[src/rtl/alu_seq.sv]
// alu_seq: handshaked ALU stage. Logic/add/sub ops complete in one cycle,
// sll/srl run on an iterative shifter that moves up to SH_STEP bits/cycle.
//
// Handshake: a request is taken on the rising edge where in_valid && in_ready;
// a result is consumed on the rising edge where out_valid && out_ready. Once
// out_valid rises it stays high, with result/pc_out/ovf/err frozen, until the
// consumer takes it.
module alu_seq #(
  parameter int DATA_W  = 32,
  parameter int ID_W    = 32,
  parameter int SH_STEP = 1
) (
  input  logic              clk,
  input  logic              rst,
  input  logic              in_valid,
  output logic              in_ready,
  input  logic [ID_W-1:0]   instr_id,
  input  logic [DATA_W-1:0] a,
  input  logic [DATA_W-1:0] b,
  input  logic [DATA_W-1:0] pc_in,
  output logic              out_valid,
  input  logic              out_ready,
  output logic [DATA_W-1:0] result,
  output logic [DATA_W-1:0] pc_out,
  output logic              ovf,
  output logic              err,
  output logic [1:0]        dbg_state
);

  // Shift amount width, plus one extra bit so the step size (up to DATA_W)
  // and the remaining count share one width.
  localparam int SH_W  = $clog2(DATA_W);
  localparam int CNT_W = SH_W + 1;
  localparam int MSB   = DATA_W - 1;
  localparam logic [CNT_W-1:0] STEP = CNT_W'(SH_STEP);

  localparam logic [ID_W-1:0] OP_ADD   = ID_W'(1);
  localparam logic [ID_W-1:0] OP_SUB   = ID_W'(2);
  localparam logic [ID_W-1:0] OP_ADDU  = ID_W'(3);
  localparam logic [ID_W-1:0] OP_SUBU  = ID_W'(4);
  localparam logic [ID_W-1:0] OP_ADDI  = ID_W'(5);
  localparam logic [ID_W-1:0] OP_ADDIU = ID_W'(6);
  localparam logic [ID_W-1:0] OP_AND   = ID_W'(7);
  localparam logic [ID_W-1:0] OP_OR    = ID_W'(8);
  localparam logic [ID_W-1:0] OP_ANDI  = ID_W'(9);
  localparam logic [ID_W-1:0] OP_ORI   = ID_W'(10);
  localparam logic [ID_W-1:0] OP_SLL   = ID_W'(11);
  localparam logic [ID_W-1:0] OP_SRL   = ID_W'(12);

  typedef enum logic [1:0] {
    S_IDLE  = 2'd0,
    S_SHIFT = 2'd1,
    S_DONE  = 2'd2
  } state_t;

  state_t              r_state;
  state_t              w_next_state;

  // r_result doubles as the shifter working register while in S_SHIFT.
  logic [DATA_W-1:0]   r_result;
  logic [DATA_W-1:0]   r_pc;
  logic                r_ovf;
  logic                r_err;
  logic                r_shift_left;
  logic [CNT_W-1:0]    r_rem;

  logic [DATA_W-1:0]   w_sum;
  logic [DATA_W-1:0]   w_diff;
  logic [DATA_W-1:0]   w_op_result;
  logic                w_op_ovf;
  logic                w_op_err;
  logic                w_is_shift;
  logic                w_shift_left;
  logic [CNT_W-1:0]    w_shamt;
  logic                w_start_shift;
  logic                w_accept;
  logic [CNT_W-1:0]    w_step;
  logic [CNT_W-1:0]    w_rem_next;
  logic [DATA_W-1:0]   w_shifted;

  assign w_sum         = a + b;
  assign w_diff        = a - b;
  assign w_shamt       = {1'b0, b[SH_W-1:0]};
  assign w_start_shift = w_is_shift && (w_shamt != '0);

  assign in_ready  = (r_state == S_IDLE) || ((r_state == S_DONE) && out_ready);
  assign out_valid = (r_state == S_DONE);
  assign w_accept  = in_valid && in_ready;

  assign result    = r_result;
  assign pc_out    = r_pc;
  assign ovf       = r_ovf;
  assign err       = r_err;
  assign dbg_state = r_state;

  // Shifter step: move min(SH_STEP, remaining) positions this cycle.
  assign w_step     = (r_rem > STEP) ? STEP : r_rem;
  assign w_rem_next = r_rem - w_step;
  assign w_shifted  = r_shift_left ? (r_result << w_step) : (r_result >> w_step);

  // Decode the instruction ID and compute single-cycle results; shifts
  // pass operand a through as the initial working value.
  always_comb begin
    w_op_result  = '0;
    w_op_ovf     = 1'b0;
    w_op_err     = 1'b0;
    w_is_shift   = 1'b0;
    w_shift_left = 1'b0;
    case (instr_id)
      OP_ADD, OP_ADDI: begin
        w_op_result = w_sum;
        w_op_ovf    = (a[MSB] == b[MSB]) && (w_sum[MSB] != a[MSB]);
      end
      OP_SUB: begin
        w_op_result = w_diff;
        w_op_ovf    = (a[MSB] != b[MSB]) && (w_diff[MSB] != a[MSB]);
      end
      OP_ADDU, OP_ADDIU: w_op_result = w_sum;
      OP_SUBU:           w_op_result = w_diff;
      OP_AND, OP_ANDI:   w_op_result = a & b;
      OP_OR, OP_ORI:     w_op_result = a | b;
      OP_SLL: begin
        w_op_result  = a;
        w_is_shift   = 1'b1;
        w_shift_left = 1'b1;
      end
      OP_SRL: begin
        w_op_result = a;
        w_is_shift  = 1'b1;
      end
      default: w_op_err = 1'b1;
    endcase
  end

  // Next-state logic: accepts go to SHIFT only for a non-zero shift amount.
  always_comb begin
    w_next_state = r_state;
    case (r_state)
      S_IDLE: begin
        if (w_accept) w_next_state = w_start_shift ? S_SHIFT : S_DONE;
      end
      S_SHIFT: begin
        if (w_rem_next == '0) w_next_state = S_DONE;
      end
      S_DONE: begin
        if (out_ready) begin
          if (in_valid) w_next_state = w_start_shift ? S_SHIFT : S_DONE;
          else          w_next_state = S_IDLE;
        end
      end
      default: w_next_state = S_IDLE;
    endcase
  end

  // State register.
  always_ff @(posedge clk or posedge rst) begin
    if (rst) r_state <= S_IDLE;
    else     r_state <= w_next_state;
  end

  // Datapath: capture operands on accept, iterate the shifter in S_SHIFT,
  // otherwise hold so outputs stay stable under backpressure.
  always_ff @(posedge clk or posedge rst) begin
    if (rst) begin
      r_result     <= '0;
      r_pc         <= '0;
      r_ovf        <= 1'b0;
      r_err        <= 1'b0;
      r_shift_left <= 1'b0;
      r_rem        <= '0;
    end else if (w_accept) begin
      r_result     <= w_op_result;
      r_pc         <= pc_in + DATA_W'(4);
      r_ovf        <= w_op_ovf;
      r_err        <= w_op_err;
      r_shift_left <= w_shift_left;
      r_rem        <= w_start_shift ? w_shamt : '0;
    end else if (r_state == S_SHIFT) begin
      r_result <= w_shifted;
      r_rem    <= w_rem_next;
    end
  end

endmodule
[config.mk]
export PLATFORM = asap7
export DESIGN_NAME = alu_seq
export DESIGN_NICKNAME = d
export VERILOG_FILES = /design/src/rtl/alu_seq.sv
export SDC_FILE = /design/constraint.sdc
export NUM_CORES = 1
export LEC_CHECK = 0
export BUFFER_PORTS_ARGS = -buffer_cell BUFx4_ASAP7_75t_R
export CELL_PAD_IN_SITES_DETAIL_PLACEMENT = 0
export CELL_PAD_IN_SITES_GLOBAL_PLACEMENT = 1
export CORE_AREA = 2 2 21.4 21.6
export CORNER = BC
export CTS_CLUSTER_SIZE = 40
export DETAILED_ROUTE_END_ITERATION = 10
export DIE_AREA = 0 0 23.4 23.6
export MAX_ROUTING_LAYER = M5
export PLACE_DENSITY_LB_ADDON = 0.08
export RECOVER_POWER = 50
export SLEW_MARGIN = 20
export SYNTH_ARGS = -nofsm -noshare
export SYNTH_HDL_FRONTEND = slang
export SYNTH_SLANG_ARGS = --single-unit
export TNS_END_PERCENT = 20
[constraint.sdc]
# times in ps, capacitances in fF
create_clock -name clk -period 400 [get_ports clk]
set_input_delay 20 -clock clk [delete_from_list [all_inputs] [get_ports clk]]
set_output_delay 20 -clock clk [all_outputs]
set_load 1 [all_outputs]
# [Word-level counts from Yosys, hierarchy flattened]
# Cells that the tools add are included.
[op_classes] addsub=4 n_lt_le_gt_ge=1 eq_ne=21 shifts=2 mux=18 bitwise=2 n_reduce_logical=18
[ops] cell="32-bit by 4-bit == test with 1-bit output (second input constant)" n=5
[ops] cell="32-bit one-hot mux with 5 select lines" n=1
[ops] cell="32-bit by 3-bit == test with 1-bit output (second input constant)" n=4
[ops] cell="32-bit 2-to-1 mux" n=3
[ops] cell="32-bit by 2-bit == test with 1-bit output (second input constant)" n=2
[ops] cell="32-bit by 3-bit adder with 32-bit output (second input constant)" n=1
[ops] cell="32-bit adder" n=1
[ops] cell="32-bit AND" n=1
[ops] cell="32-bit by 1-bit == test with 1-bit output (second input constant)" n=1
[ops] cell="32-bit OR" n=1
[ops] cell="32-bit by 6-bit << shifter with 32-bit output" n=1
[ops] cell="32-bit by 6-bit right shift with 32-bit output" n=1
[ops] cell="32-bit subtractor" n=1
[ops] cell="6-bit 2-to-1 mux" n=3
[ops] cell="12-bit OR reduction" n=1
[ops] cell="2-bit 2-to-1 mux" n=5
[ops] cell="2-bit OR reduction" n=5
[ops] cell="6-bit by 1-bit greater-than comparator with 1-bit output (second input constant)" n=1
[ops] cell="6-bit logical NOT" n=1
[ops] cell="2-bit one-hot mux with 3 select lines" n=1
[ops] cell="6-bit nonzero test" n=1
[ops] cell="6-bit subtractor" n=1
[ops] cell="1-bit logical AND" n=5
[ops] cell="5-bit 2-to-1 mux" n=1
[ops] cell="other kinds (13)" n=18
[totals] register_bits=75 inputBits=132 wordCells=73

# [Logic depth before layout (Yosys ltp)]
# Gate-level depths: netlist of run 1.
[logic_depth] word_depth=8 depth_mapped=13

# [Worst setup path before layout of run 1]
# Ideal clock, no wire load.
[synth_path] kind="in2reg" start="input port pc_in[6]" end="register r_pc[31], in the netlist pc_out[31]" t_arrival_ps=294.3 t_required_ps=385.3 path_slack_ps=91.0 cell_stages=10 path_buffers=0 cell_sequence="AND5x2 -> AND5x2 -> AND4x2 -> AND5x2 -> AND3x2 -> AND3x2 -> AND3x2 -> AND3x2 -> XOR2x1 -> OA21x2"
[synth_between] elab_chain_cells=1
[synth_lines] item="start: declaration" line_no="20" rtl="input logic [DATA_W-1:0] pc_in,"
[synth_lines] item="32-bit by 3-bit adder with 32-bit output" line_no="173" rtl="r_pc <= pc_in + DATA_W'(4);"
[synth_lines] item="end signal: assignment" line_no="173"
[synth_lines] item="end: declaration" line_no="61" rtl="logic [DATA_W-1:0] r_pc;"
# No other way between the ends.
# A chain may end at the register's enable or synchronous reset.

# [Worst setup path after layout of run 1]
[layout_path] start="register r_state[1], in the netlist dbg_state[1]" end="register r_result[19], in the netlist result[19]"
[layout_between] elab_chain_cells=5 word_cells_on_any_way=8 classes_between="2 x eq/ne; 1 x mux; 5 x reduce/logical"
[layout_lines] item="start: declaration" line_no="56" rtl="state_t r_state;"
[layout_lines] item="start signal: assignment" line_no="158" rtl="else r_state <= w_next_state;"
[layout_lines] item="2-bit == test" line_no="86" rtl="assign in_ready = (r_state == S_IDLE) || ((r_state == S_DONE) && out_ready);"
[layout_lines] item="1-bit logical AND" line_no="86"
[layout_lines] item="1-bit logical OR" line_no="86"
[layout_lines] item="1-bit logical AND" line_no="88" rtl="assign w_accept = in_valid && in_ready;"
[layout_lines] item="32-bit 2-to-1 mux or 2-bit nonzero test (tied branches)"
[layout_lines] item="end signal: assignment" line_no="172" rtl="r_result <= w_op_result;"
[layout_lines] item="end signal: assignment" line_no="179" rtl="r_result <= w_shifted;"
[layout_lines] item="end: declaration" line_no="60" rtl="logic [DATA_W-1:0] r_result;"
# Several ways; a longest one is shown, not always the timed one.

==> metrics.yaml, run 1 <==
drt:
  drc: 0
  drt_pass1_iterations: 4
  route.m4.wl_um: 349
  m3_length_mm: 2.20
  via_per_inst: 8.00
  num_vias: 13100
  drt_first_iter_violations: 337
  routed_wl_mm: 4.63
  wl_per_cell_um: 2.83
  wl_m2_mm: 1.89
  ant_nets: 0
worst_setup_path:
  end_kind: "register"
  critPathKind: "reg2reg"
  rrSetupSlack_ps: 89
  crit_fanout: 57
  cp-start-kind: "register"
  cpLargestDelayFamily: "simple AND/OR/NAND/NOR gates"
  slowest_stage: "NOR2x1"
  max_stage_delay_ps: 70
  crit_chain: "OA21x2, AND2x2, BUFx6f, NOR2x1, AOI21x1, AO21x1"
  critPathArrivalTime_ps: 346
  worstPathRequired_ps: 435
  path_buf_inv: 1
floorplanning:
  start_util_pct: 39.4
  rows: 72
  core_um2: 376
  die-area_um2: 552
  dieHeight_um: 23.6
  io_pins: 202
  die_w_um: 23.4
layout:
  area_delta_synth_final_pct: 18.3
  stdcell_area_um2: 175
  insertedDiodeCount: 0
  final_cells: 1635
  regArea_um2: 28.4
  nets: 1620
  nFillCells: 2078
  multi_input_area_um2: 107
  drive_above_1_share_pct: 46.7
timing:
  setup_viol: 0
  finalMaxSlewViolations: 0
  min_period_over_period_pct: 77.7
  rsz0062_at_grt: "no"
  hold_viol: 0
  hold_slack_ps: 3.81
  max-slew-margin-rel_pct: 16.0
  worstMarginPinSlew_ps: 269
  final.setup_skew_ps: 2.97
  max_freq_mhz: 3220
  finalCriticalPeriod_ps: 311
  tns_ps: 0
clocking:
  cts_resized: 0
  htreeDepth: 3
  cts_buffer_depth: 2
  cts_buffers: 9
  clk_latency_ps: 48
  clockRootBuffer: "BUFx4"
  clock-sinks: 75
  ctsHoldBuffers: 22
  cts_setup_buffers: 0
  path_clk_slew_ps: 19
  cts_tree: "done"
global_routing:
  grt_pass1_vias: 11400
  grt_max_degree: 58
  grt_pass1_wl_mm: 6.83
  grt-ovfl-total: 0
  grt_usage_pct: 12.7
logic_synthesis:
  avgSynthCellArea_um2: 0.119
  ys_types: 41
  yosys.area.top_type: "DFFASRHQNx1"
  synth_area_um2: 148
  ys_async_sr_fraction_pct: 100
  yosysSeqAreaShare_pct: 19.2
  synth_top_area_share_pct: 19.2
  synthFlopType: "DFFASRHQNx1"
  yosysMostFrequentCell: "AO21x1"
  synthTopCellsByArea: "DFFASRHQNx1 19%, AO21x1 9.1%, XNOR2x2 6.5%, AND2x2 5.8%, XOR2x2 5.0%"
  synth_warnings: 1
  synth_seq_cells: 75
  syn-instance-count: 1241
  synth_commonest_cells: "154 x AO21x1, 145 x INVx1, 98 x AND2x2"
place:
  numPortBuffers: 201
  place_hpwl_mm: 3.68
  gp_congestion: 0.648
  dp_cells: 1594
  place_area_um2: 172
run_status:
  outcome: "completed"
power_and_ir_drop:
  power_density_nw_per_um2: 6720
  leakagePower_nw: 111
  ir_drop_uv: 1670
  finalPower_w: 0.00118
min_path:
  hold_class: "in2reg"
flow_run:
  cap_violations: 0
[placed cells by master, fill, tap and decap left out, drive strengths merged]
cell type,count
AND2,98
OA211,37
INV,147
FA,2
AND3,57
XNOR2,60
NOR2,44
NAND3,3
NOR3,6
OA31,6
OR5,6
DFFASRHQN,75
AOI21,37
AO222,16
TIEHI,75
MAJ,39
AND4,12
AO22,12
OR3,32
OR2,26
AND5,5
OA222,19
AOI22,2
AO32,7
OR4,14
AOI211,2
NAND2,40
AO31,7
XOR2,47
OA22,5
OA21,69
BUF,254
OAI22,6
AO211,5
AO21,154
AO221,39
OAI21,26
[layer usage]
layer	vias to the layer above	share of wire [%]	track usage [%]
M1	4859	-	-
M2	7348	41	22.9
M3	742	48	19.4
M4	135	7.5	2.03
M5	0	4.1	2.80
M6	0	0	-
M7	-	0	-
[tightest hold or removal path, stage by stage]
cell	delay, ps
BUFx4	18
AOI21x1	9
OAI21x1	7
OA21x2	12
[area by class of cell]
| cell class | instances | area share, % |
|---|---|---|
| Multi-Input combinational cell | 940 | 61.3 |
| Sequential cell | 75 | 16.2 |
| Timing Repair Buffer | 240 | 13.5 |
| Inverter | 145 | 3.62 |
| Tap cell | 144 | 2.40 |
| Tie cell | 75 | 1.87 |
| Clock buffer | 14 | 0.974 |
| Clock inverter | 2 | 0.108 |
[worst paths after layout]
kind / endpoint / startpoint / cells past startpoint
worst max-delay path: result[19]$_DFFE_PP0P_ / dbg_state[1]$_DFFE_PP0P_ / 6
worst min-delay path: pc_out[18]$_DFFE_PP0P_ / pc_in[17] / 4
worst max register to register: result[19]$_DFFE_PP0P_ / dbg_state[1]$_DFFE_PP0P_ / 6
worst min register to register: ovf$_DFFE_PP0P_ / ovf$_DFFE_PP0P_ / 1
max in group asynchronous: result[9]$_DFFE_PP0P_ / rst / 4
min in group asynchronous: pc_out[0]$_DFFE_PP0P_ / rst / 3
[flip-flops by register name, summed over array words and instances, names as in the netlist]
signal and count:
ovf 1, dbg_state 2, r_rem 6, result 32, err 1, pc_out 32, r_shift_left 1
[kinds of logic (layout without fill, tap and decap cells)]
kind of cell,after synthesis,after routing,share of synthesized area (%)
adder cells (fa/ha/maj),41,41,3.73
flip-flops,75,75,19.2
AO/OA/AOI/OAI,449,449,35.6
XOR/XNOR,107,107,11.6
AND/OR/NAND/NOR,343,343,21.6
buffers and inverters,225,401,8.22
other,1,75,0.0295
[power by group]
group / internal, W / switching [W] / total [W]
clock network: 0.000108 / 0.000106 / 0.000214
registers: 0.000275 / 0.0000273 / 0.000303
logic: 0.000354 / 0.000307 / 0.000661
[per-stage QoR]
step / setup WS (ps) / util (%)
6_report: 89.4 / 46.6
5_1_grt: 75.6 / 46.6
4_1_cts: 87.5 / 46.6
3_5_place_dp: 60.0 / 45.6
3_3_place_gp: 62.1 / 45.6
2_1_floorplan: 91.0 / -
Power figures use the tool's default switching activity.
==> run 2: changes to the inputs <==
--- a/config.mk
+++ b/config.mk
@@ -5,14 +5,15 @@
 export SDC_FILE = /design/constraint.sdc
 export NUM_CORES = 1
 export LEC_CHECK = 0
+export ABC_AREA = 1
 export BUFFER_PORTS_ARGS = -buffer_cell BUFx4_ASAP7_75t_R
 export CELL_PAD_IN_SITES_DETAIL_PLACEMENT = 0
 export CELL_PAD_IN_SITES_GLOBAL_PLACEMENT = 1
-export CORE_AREA = 2 2 21.4 21.6
+export CORE_AREA = 2 2 23.6 23.8
 export CORNER = BC
 export CTS_CLUSTER_SIZE = 40
 export DETAILED_ROUTE_END_ITERATION = 10
-export DIE_AREA = 0 0 23.4 23.6
+export DIE_AREA = 0 0 25.6 25.8
 export MAX_ROUTING_LAYER = M5
 export PLACE_DENSITY_LB_ADDON = 0.08
 export RECOVER_POWER = 50
==> constraint.sdc (replaced) <==
# times in ps, capacitances in fF
create_clock -name clk -period 320 [get_ports clk]
set_input_delay 16 -clock clk [delete_from_list [all_inputs] [get_ports clk]]
set_output_delay 16 -clock clk [all_outputs]
set_load 1 [all_outputs]
==> run 2 against run 1 <==
  * Wire length grew 26%
  * Clock skew shrank 0.19 ps
  * Cell count grew 30%
  * Clock-buffer cell count shrank 1
  * Register-to-register slack lost 46 ps
  * Largest cell class unchanged
==> metrics.yaml, run 2 <==
drt:
  via_per_inst: 7.33  # -8.4%
  routed_wl_mm: 5.85  # +26%
  drt_pass1_iterations: 4  # unchanged
  drt_first_iter_violations: 209  # -38%
  num_vias: 15600  # +19%
  ant_nets: 0  # unchanged
  m3_length_mm: 2.89  # +31%
  route.m4.wl_um: 466  # +34%
  wl_per_cell_um: 2.76  # -2.6%
  drc: 0  # unchanged
  wl_m2_mm: 2.34  # +24%
power_and_ir_drop:
  ir_drop_uv: 4040  # +140%
  power_density_nw_per_um2: 7910  # +18%
  leakagePower_nw: 129  # +16%
floorplanning:
  rows: 80  # +11%
  io_pins: 202  # unchanged
  start_util_pct: 39.4  # about the same
  die-area_um2: 660  # +20%
  dieHeight_um: 25.8  # +9.3%
  die_w_um: 25.6  # +9.4%
  core_um2: 465  # +24%
clocking:
  path_clk_slew_ps: 12  # -6 ps
  clk_latency_ps: 42  # -6 ps
  clock-sinks: 75  # unchanged
  cts_buffers: 9  # unchanged
  clockRootBuffer: "BUFx8"
  htreeDepth: 3  # unchanged
  cts_buffer_depth: 2  # unchanged
  cts_tree: "done"
  cts_setup_buffers: 0  # unchanged
  cts_resized: 0  # unchanged
  ctsHoldBuffers: 13  # -41%
run_status:
  outcome: "completed"
logic_synthesis:
  yosys.area_share.simple_pct: 35.2  # +14 points
  synthFlopType: "DFFASRHQNx1"
  synth_fa_ha_area_share_pct: 0.366  # -3.4 points
  synth_compound_area_share_pct: 33.6  # -2.1 points
  syn-instance-count: 1682  # +36%
  ys_async_sr_fraction_pct: 100  # unchanged
  ys_types: 45  # +9.8%
  synth_warnings: 1  # unchanged
  yosysMostFrequentCell: "INVx1"
  synth_seq_cells: 75  # unchanged
  synth_commonest_cells: "249 x INVx1, 194 x NAND2x1, 176 x NOR2x1"
  synth_xor_area_share_pct: 6.91  # -4.7 points
  yosysSeqAreaShare_pct: 15.5  # -3.7 points
  yosys.area.top_type: "DFFASRHQNx1"
  avgSynthCellArea_um2: 0.109  # -8.6%
  synth_area_um2: 183  # +24%
  synth_top_area_share_pct: 15.5  # -3.7 points
  synthTopCellsByArea: "DFFASRHQNx1 16%, AOI21x1 10%, OAI21x1 9.6%, NAND2x1 9.3%, NOR2x1 8.4%"
  synth_comb_area_leader: "simple AND/OR/NAND/NOR gates"
min_path:
  worstHoldStart: "pc_in[28]"
  hold_class: "in2reg"
  min_to: "pc_out[28]$_DFFE_PP0P_"
  hold_depth: 3  # -1
timing:
  max-slew-margin-rel_pct: 40.9  # +25 points
  worstMarginPinSlew_ps: 189  # -79.5 ps
  hold_viol: 0  # unchanged
  min_period_over_period_pct: 86.3  # +8.7 points
  final.setup_skew_ps: 2.78  # -0.192 ps
  finalMaxSlewViolations: 0  # unchanged
  setup_viol: 0  # unchanged
  hold_slack_ps: 2.78  # -1.03 ps
  max_freq_mhz: 3620  # +12%
  finalCriticalPeriod_ps: 276  # -34.4 ps
  tns_ps: 0  # unchanged
  rsz0062_at_grt: "no"
worst_setup_path:
  critPathArrivalTime_ps: 305  # -41 ps
  critPathKind: "reg2reg"
  cp-start-kind: "register"
  rrSetupSlack_ps: 44  # -46 ps
  slowest_stage: "DFFASRHQNx1"
  r2r-end: "r_rem[3]$_DFFE_PP0P_"
  startpoint: "dbg_state[0]$_DFFE_PP0P_"
  worstPathRequired_ps: 348  # -87 ps
  worst-r2r-cell-count: 9  # +3
  cpLargestDelayFamily: "simple AND/OR/NAND/NOR gates"
  crit_fanout: 9  # -84%
  path_buf_inv: 3  # +2
  max_stage_delay_ps: 56  # -13 ps
  timing.rr.start: "dbg_state[0]$_DFFE_PP0P_"
  end_kind: "register"
  crit_chain: "INVx2, NOR2x1, AND2x2, BUFx3, NOR2x1, BUFx3, NAND2x1, OA21x2, OA21x2"
layout:
  stdcell_area_um2: 213  # +22%
  drive_above_1_share_pct: 28.9  # -18 points
  regArea_um2: 28.4  # unchanged
  multi_input_area_um2: 140  # +30%
  insertedDiodeCount: 0  # unchanged
  final_common_cell: "INVx1"
  area_delta_synth_final_pct: 16.2
  nets: 2091  # +29%
  nFillCells: 2641  # +27%
  most-common-layout-cells: "249 x INVx1, 201 x BUFx4, 194 x NAND2x1"
global_routing:
  grt_pass1_vias: 14100  # +24%
  grt_usage_pct: 13.5  # +0.88 points
  grt_pass1_wl_mm: 8.50  # +24%
  grt_max_degree: 46  # -21%
  grt-ovfl-total: 0  # unchanged
flow_run:
  cap_violations: 0  # unchanged
place:
  gp_congestion: 0.707  # +9.1%
  numPortBuffers: 201  # unchanged
  place_area_um2: 210  # +22%
  place_hpwl_mm: 5.09  # +38%
## run 2: cell types whose count changed in the layout (fill, tap and decap cells not counted), sizes merged, moves of 29 or more
cell,before,now
AND2,98,149
MAJ,39,2
AO221,39,4
AOI21,37,163
INV,147,262
NOR2,44,180
NAND3,3,42
NAND2,40,196
OAI21,26,151
XNOR2,60,31
AO21,154,105
## run 2: worst register-to-register path: stages (launching register included)
cell and delay [ps]:
DFFASRHQNx1 56, INVx2 14, NOR2x1 25, AND2x2 33
BUFx3 32, NOR2x1 29, BUFx3 29, NAND2x1 11
OA21x2 17, OA21x2 16
## run 2: how the worst max path moves through the flow
stage / to / slack [ps] / cells past startpoint
floorplan: result[30]$_DFFE_PP0P_ / 72 / 8
global placement: result[28]$_DFFE_PP0P_ / 34 / 13
detailed placement: result[27]$_DFFE_PP0P_ / 29 / 14
CTS: r_rem[3]$_DFFE_PP0P_ / 43 / 9
global route: r_rem[3]$_DFFE_PP0P_ / 33 / 9
finish: r_rem[3]$_DFFE_PP0P_ / 44 / 9
## run 2: layout make-up
type,instances,share of cell area [%]
tie,75,1.54
multi-input combinational,1303,65.5
clock inverter,3,0.109
sequential,75,13.3
clock buffer,13,1.07
inverter,259,5.42
timing repair buffer,234,10.9
tap,160,2.19
## run 2: stage by stage
step / std cells / total power [W] / worst slack (ps) / utilization (%)
2_1_floorplan: 1756 / 0.00110 / 71.7 / -
3_3_place_gp: 2093 / 0.00136 / 33.7 / 45.1
3_5_place_dp: 2093 / 0.00136 / 28.7 / 45.1
4_1_cts: 2122 / 0.00170 / 42.8 / 45.8
5_1_grt: 2122 / 0.00175 / 33.0 / 45.8
6_report: 2122 / 0.00169 / 43.7 / 45.8
## run 2: report_power, final
group / leakage, nW / internal, W / switching, W
clock: 2.14 / 0.000188 / 0.000137
sequential: 8.54 / 0.000345 / 0.0000308
combinational: 118 / 0.000426 / 0.000560
## run 2: layer usage
layer | part of all wire, % | vias up | global-route usage (%)
M5 | 2.7 | 0 | 2.02
M2 | 40 | 8695 | 24.3
M3 | 49 | 741 | 21.6
M4 | 8.0 | 113 | 2.31
M6 | 0 | 0 | -
M7 | 0 | - | -
M1 | - | 6008 | -
## run 2: cell families (layout without fill, tap and decap cells)
logic type      count (synthesis)  after routing
compound gates                542            542
xor+xnor                       79             79
fa+ha+maj                       4              4
buf+inv                       303            509
flops                          75             75
other cells                     1             75
simple gates                  678            678
==> run 3: changes to the inputs <==
--- a/config.mk
+++ b/config.mk
@@ -17,7 +17,7 @@
 export MAX_ROUTING_LAYER = M5
 export PLACE_DENSITY_LB_ADDON = 0.08
 export RECOVER_POWER = 50
-export SLEW_MARGIN = 20
+export SLEW_MARGIN = 40
 export SYNTH_ARGS = -nofsm -noshare
 export SYNTH_HDL_FRONTEND = slang
 export SYNTH_SLANG_ARGS = --single-unit
==> constraint.sdc (replaced) <==
# times in ps, capacitances in fF
create_clock -name clk -period 320 [get_ports clk]
set_input_delay 32 -clock clk [delete_from_list [all_inputs] [get_ports clk]]
set_output_delay 32 -clock clk [all_outputs]
set_load 1 [all_outputs]
==> run 3 against run 2 <==
  * Global-route usage decreased by 0.21 points
  * Sequential power about the same
  * Critical path depth decreased by 1
  * Clock skew increased by 0.13 ps
  * Cell count decreased by 0.52%
  * Clock power decreased by 2%
  * Register-to-register slack about the same
  * First-iteration DRC count increased by 25%
  * Non-clock buffer count decreased by 11
  * Worst setup slack improved by 1.5 ps
  * Power decreased by 0.67%
  * Cell area decreased by 0.31%
  * Critical endpoint is now result[28]$_DFFE_PP0P_
==> metrics.yaml, run 3 (synthesis gave the netlist of run 2 again) <==
run_status:
  outcome: "completed"
clocking:
  clockRootBuffer: "BUFx8"
  ctsHoldBuffers: 0  # -13
  htreeDepth: 3  # unchanged
  cts_tree: "done"
  clock-sinks: 75  # unchanged
  cts_buffer_depth: 2  # unchanged
  clk_latency_ps: 43  # about the same
  cts_setup_buffers: 0  # unchanged
  cts_buffers: 9  # unchanged
  path_clk_slew_ps: 13  # about the same
  cts_resized: 0  # unchanged
power_and_ir_drop:
  combPwrFrac_pct: 58.5  # about the same
  power_density_nw_per_um2: 7880  # -0.37%
  pwr-share-seq_pct: 22.4  # about the same
  switching_power_w: 0.000721  # -0.75%
  ir_drop_uv: 5240  # +30%
  leakagePower_nw: 129  # -0.12%
  swShare_pct: 43.1  # about the same
  intPower_w: 0.000953  # -0.62%
  clkPwrFrac_pct: 19.0  # -0.2 points
global_routing:
  grt_max_degree: 39  # -15%
  grt_pass1_wl_mm: 8.35  # -1.7%
  grt_usage_pct: 13.3  # -0.21 points
  grt-ovfl-total: 0  # unchanged
  grt_pass1_vias: 13900  # -1.3%
timing:
  hold_slack_ps: 9.80  # +7.02 ps
  rsz0062_at_grt: "no"
  worstMarginPinSlew_ps: 197  # +7.90 ps
  max_freq_mhz: 3640  # +0.54%
  hold_viol: 0  # unchanged
  finalMaxSlewViolations: 0  # unchanged
  tns_ps: 0  # unchanged
  max-slew-margin-rel_pct: 38.4  # -2.5 points
  setup_viol: 0  # unchanged
  finalCriticalPeriod_ps: 275  # -1.49 ps
  min_period_over_period_pct: 85.9  # -0.47 points
  final.setup_skew_ps: 2.91  # +0.131 ps
layout:
  area_delta_synth_final_pct: 15.9
  nFillCells: 2650  # +0.34%
  nets: 2080  # -0.53%
  drive_above_1_share_pct: 28.5  # -0.40 points
  final_common_cell: "INVx1"
  insertedDiodeCount: 0  # unchanged
  most-common-layout-cells: "249 x INVx1, 201 x BUFx4, 194 x NAND2x1"
worst_setup_path:
  slowest_stage: "DFFASRHQNx1"
  cp-start-kind: "register"
  crit_fanout: 20  # +11
  max_stage_delay_ps: 52  # -4 ps
  critPathArrivalTime_ps: 311  # +6 ps
  end_kind: "register"
  worstPathRequired_ps: 356  # +8 ps
  crit_chain: "NOR2x1, NOR2x1, AND2x2, INVx1, BUFx6f, OA211x2, AOI211x1, AOI21x1"
  critPathKind: "reg2reg"
  path_common_cell: "NOR2x1"
drt:
  drt_first_iter_violations: 262  # +25%
  routed_wl_mm: 5.76  # -1.5%
  ant_nets: 0  # unchanged
  via_per_inst: 7.31  # -0.33%
  drc: 0  # unchanged
  drt_pass1_iterations: 4  # unchanged
  wl_per_cell_um: 2.73  # -0.99%
  num_vias: 15400  # -0.84%
place:
  gp_congestion: 0.677  # -4.3%
  place_hpwl_mm: 5.02  # -1.2%
  numPortBuffers: 201  # unchanged
floorplanning:
  die_w_um: 25.6  # unchanged
  dieHeight_um: 25.8  # unchanged
  io_pins: 202  # unchanged
  rows: 80  # unchanged
  die-area_um2: 660  # unchanged
  core_um2: 465  # unchanged
  start_util_pct: 39.4  # unchanged
min_path:
  hold_class: "in2reg"
flow_run:
  cap_violations: 0  # unchanged
==> run 3: cell types whose count changed in the layout (fill, tap and decap cells not counted) <==
cell and delta:
BUFx8 -2, BUFx3 -2, BUFx12 +1, BUFx6f +3, BUFx2 -11
==> run 3: routing by layer <==
metal  GRT usage, %  routed length [um]  share of wire [%]
M3             21.3                2850                 49
M5             2.01                 146                2.5
M4             2.34                 475                8.2
M7                -                   0                  0
M6                -                   0                  0
M2             23.8                2300                 40
==> run 3: power groups by stage <==
stage | clock network [W] | registers (W) | logic [W]
2_1_floorplan | 0 | 0.000380 | 0.000718
3_3_place_gp | 0 | 0.000382 | 0.000981
3_5_place_dp | 0 | 0.000382 | 0.000981
4_1_cts | 0.000326 | 0.000376 | 0.000983
5_1_grt | 0.000335 | 0.000379 | 0.00102
6_report | 0.000318 | 0.000376 | 0.000980
==> run 3: critical path: cells and delay by family (launching register included) <==
family / cells / cell delay (ps)
AND/OR/NAND/NOR: 3 / 78
flip-flops: 1 / 52
buffers and inverters: 2 / 64
AO/OA/AOI/OAI: 3 / 61
==> run 3: final timing paths <==
check | start | endpoint | cells past startpoint | slack, ps
setup / recovery | dbg_state[1]$_DFFE_PP0P_ | result[28]$_DFFE_PP0P_ | 8 | 45
min in group asynchronous | rst | pc_out[4]$_DFFE_PP0P_ | 2 | 44
setup reg to reg | dbg_state[1]$_DFFE_PP0P_ | result[28]$_DFFE_PP0P_ | 8 | 45
hold reg to reg | pc_out[25]$_DFFE_PP0P_ | pc_out[25]$_DFFE_PP0P_ | 1 | 38
hold / removal | pc_in[5] | pc_out[5]$_DFFE_PP0P_ | 3 | 10
max in group asynchronous | rst | r_rem[5]$_DFFE_PP0P_ | 3 | 170
==> run 3: area by class of cell <==
cell class / count / area, um^2 / area share (%)
multi-input combinational: 1303 / 140 / 65.7
sequential: 75 / 28.4 / 13.4
timing repair buffer: 223 / 22.6 / 10.6
inverter: 259 / 11.6 / 5.44
tap: 160 / 4.67 / 2.20
tie: 75 / 3.28 / 1.54
clock buffer: 13 / 2.23 / 1.05
clock inverter: 3 / 0.233 / 0.110
==> run 3: through the flow <==
stage	area, um^2	setup slack (ps)	utilization, %	instances	power [W]
after floorplan	187	71.7	-	1756	0.00110
after global placement	210	25.5	45.1	2095	0.00136
after detailed placement	210	19.7	45.1	2095	0.00136
after CTS	213	53.3	45.7	2111	0.00168
after global routing	213	36.4	45.7	2111	0.00174
final	213	45.2	45.7	2111	0.00167
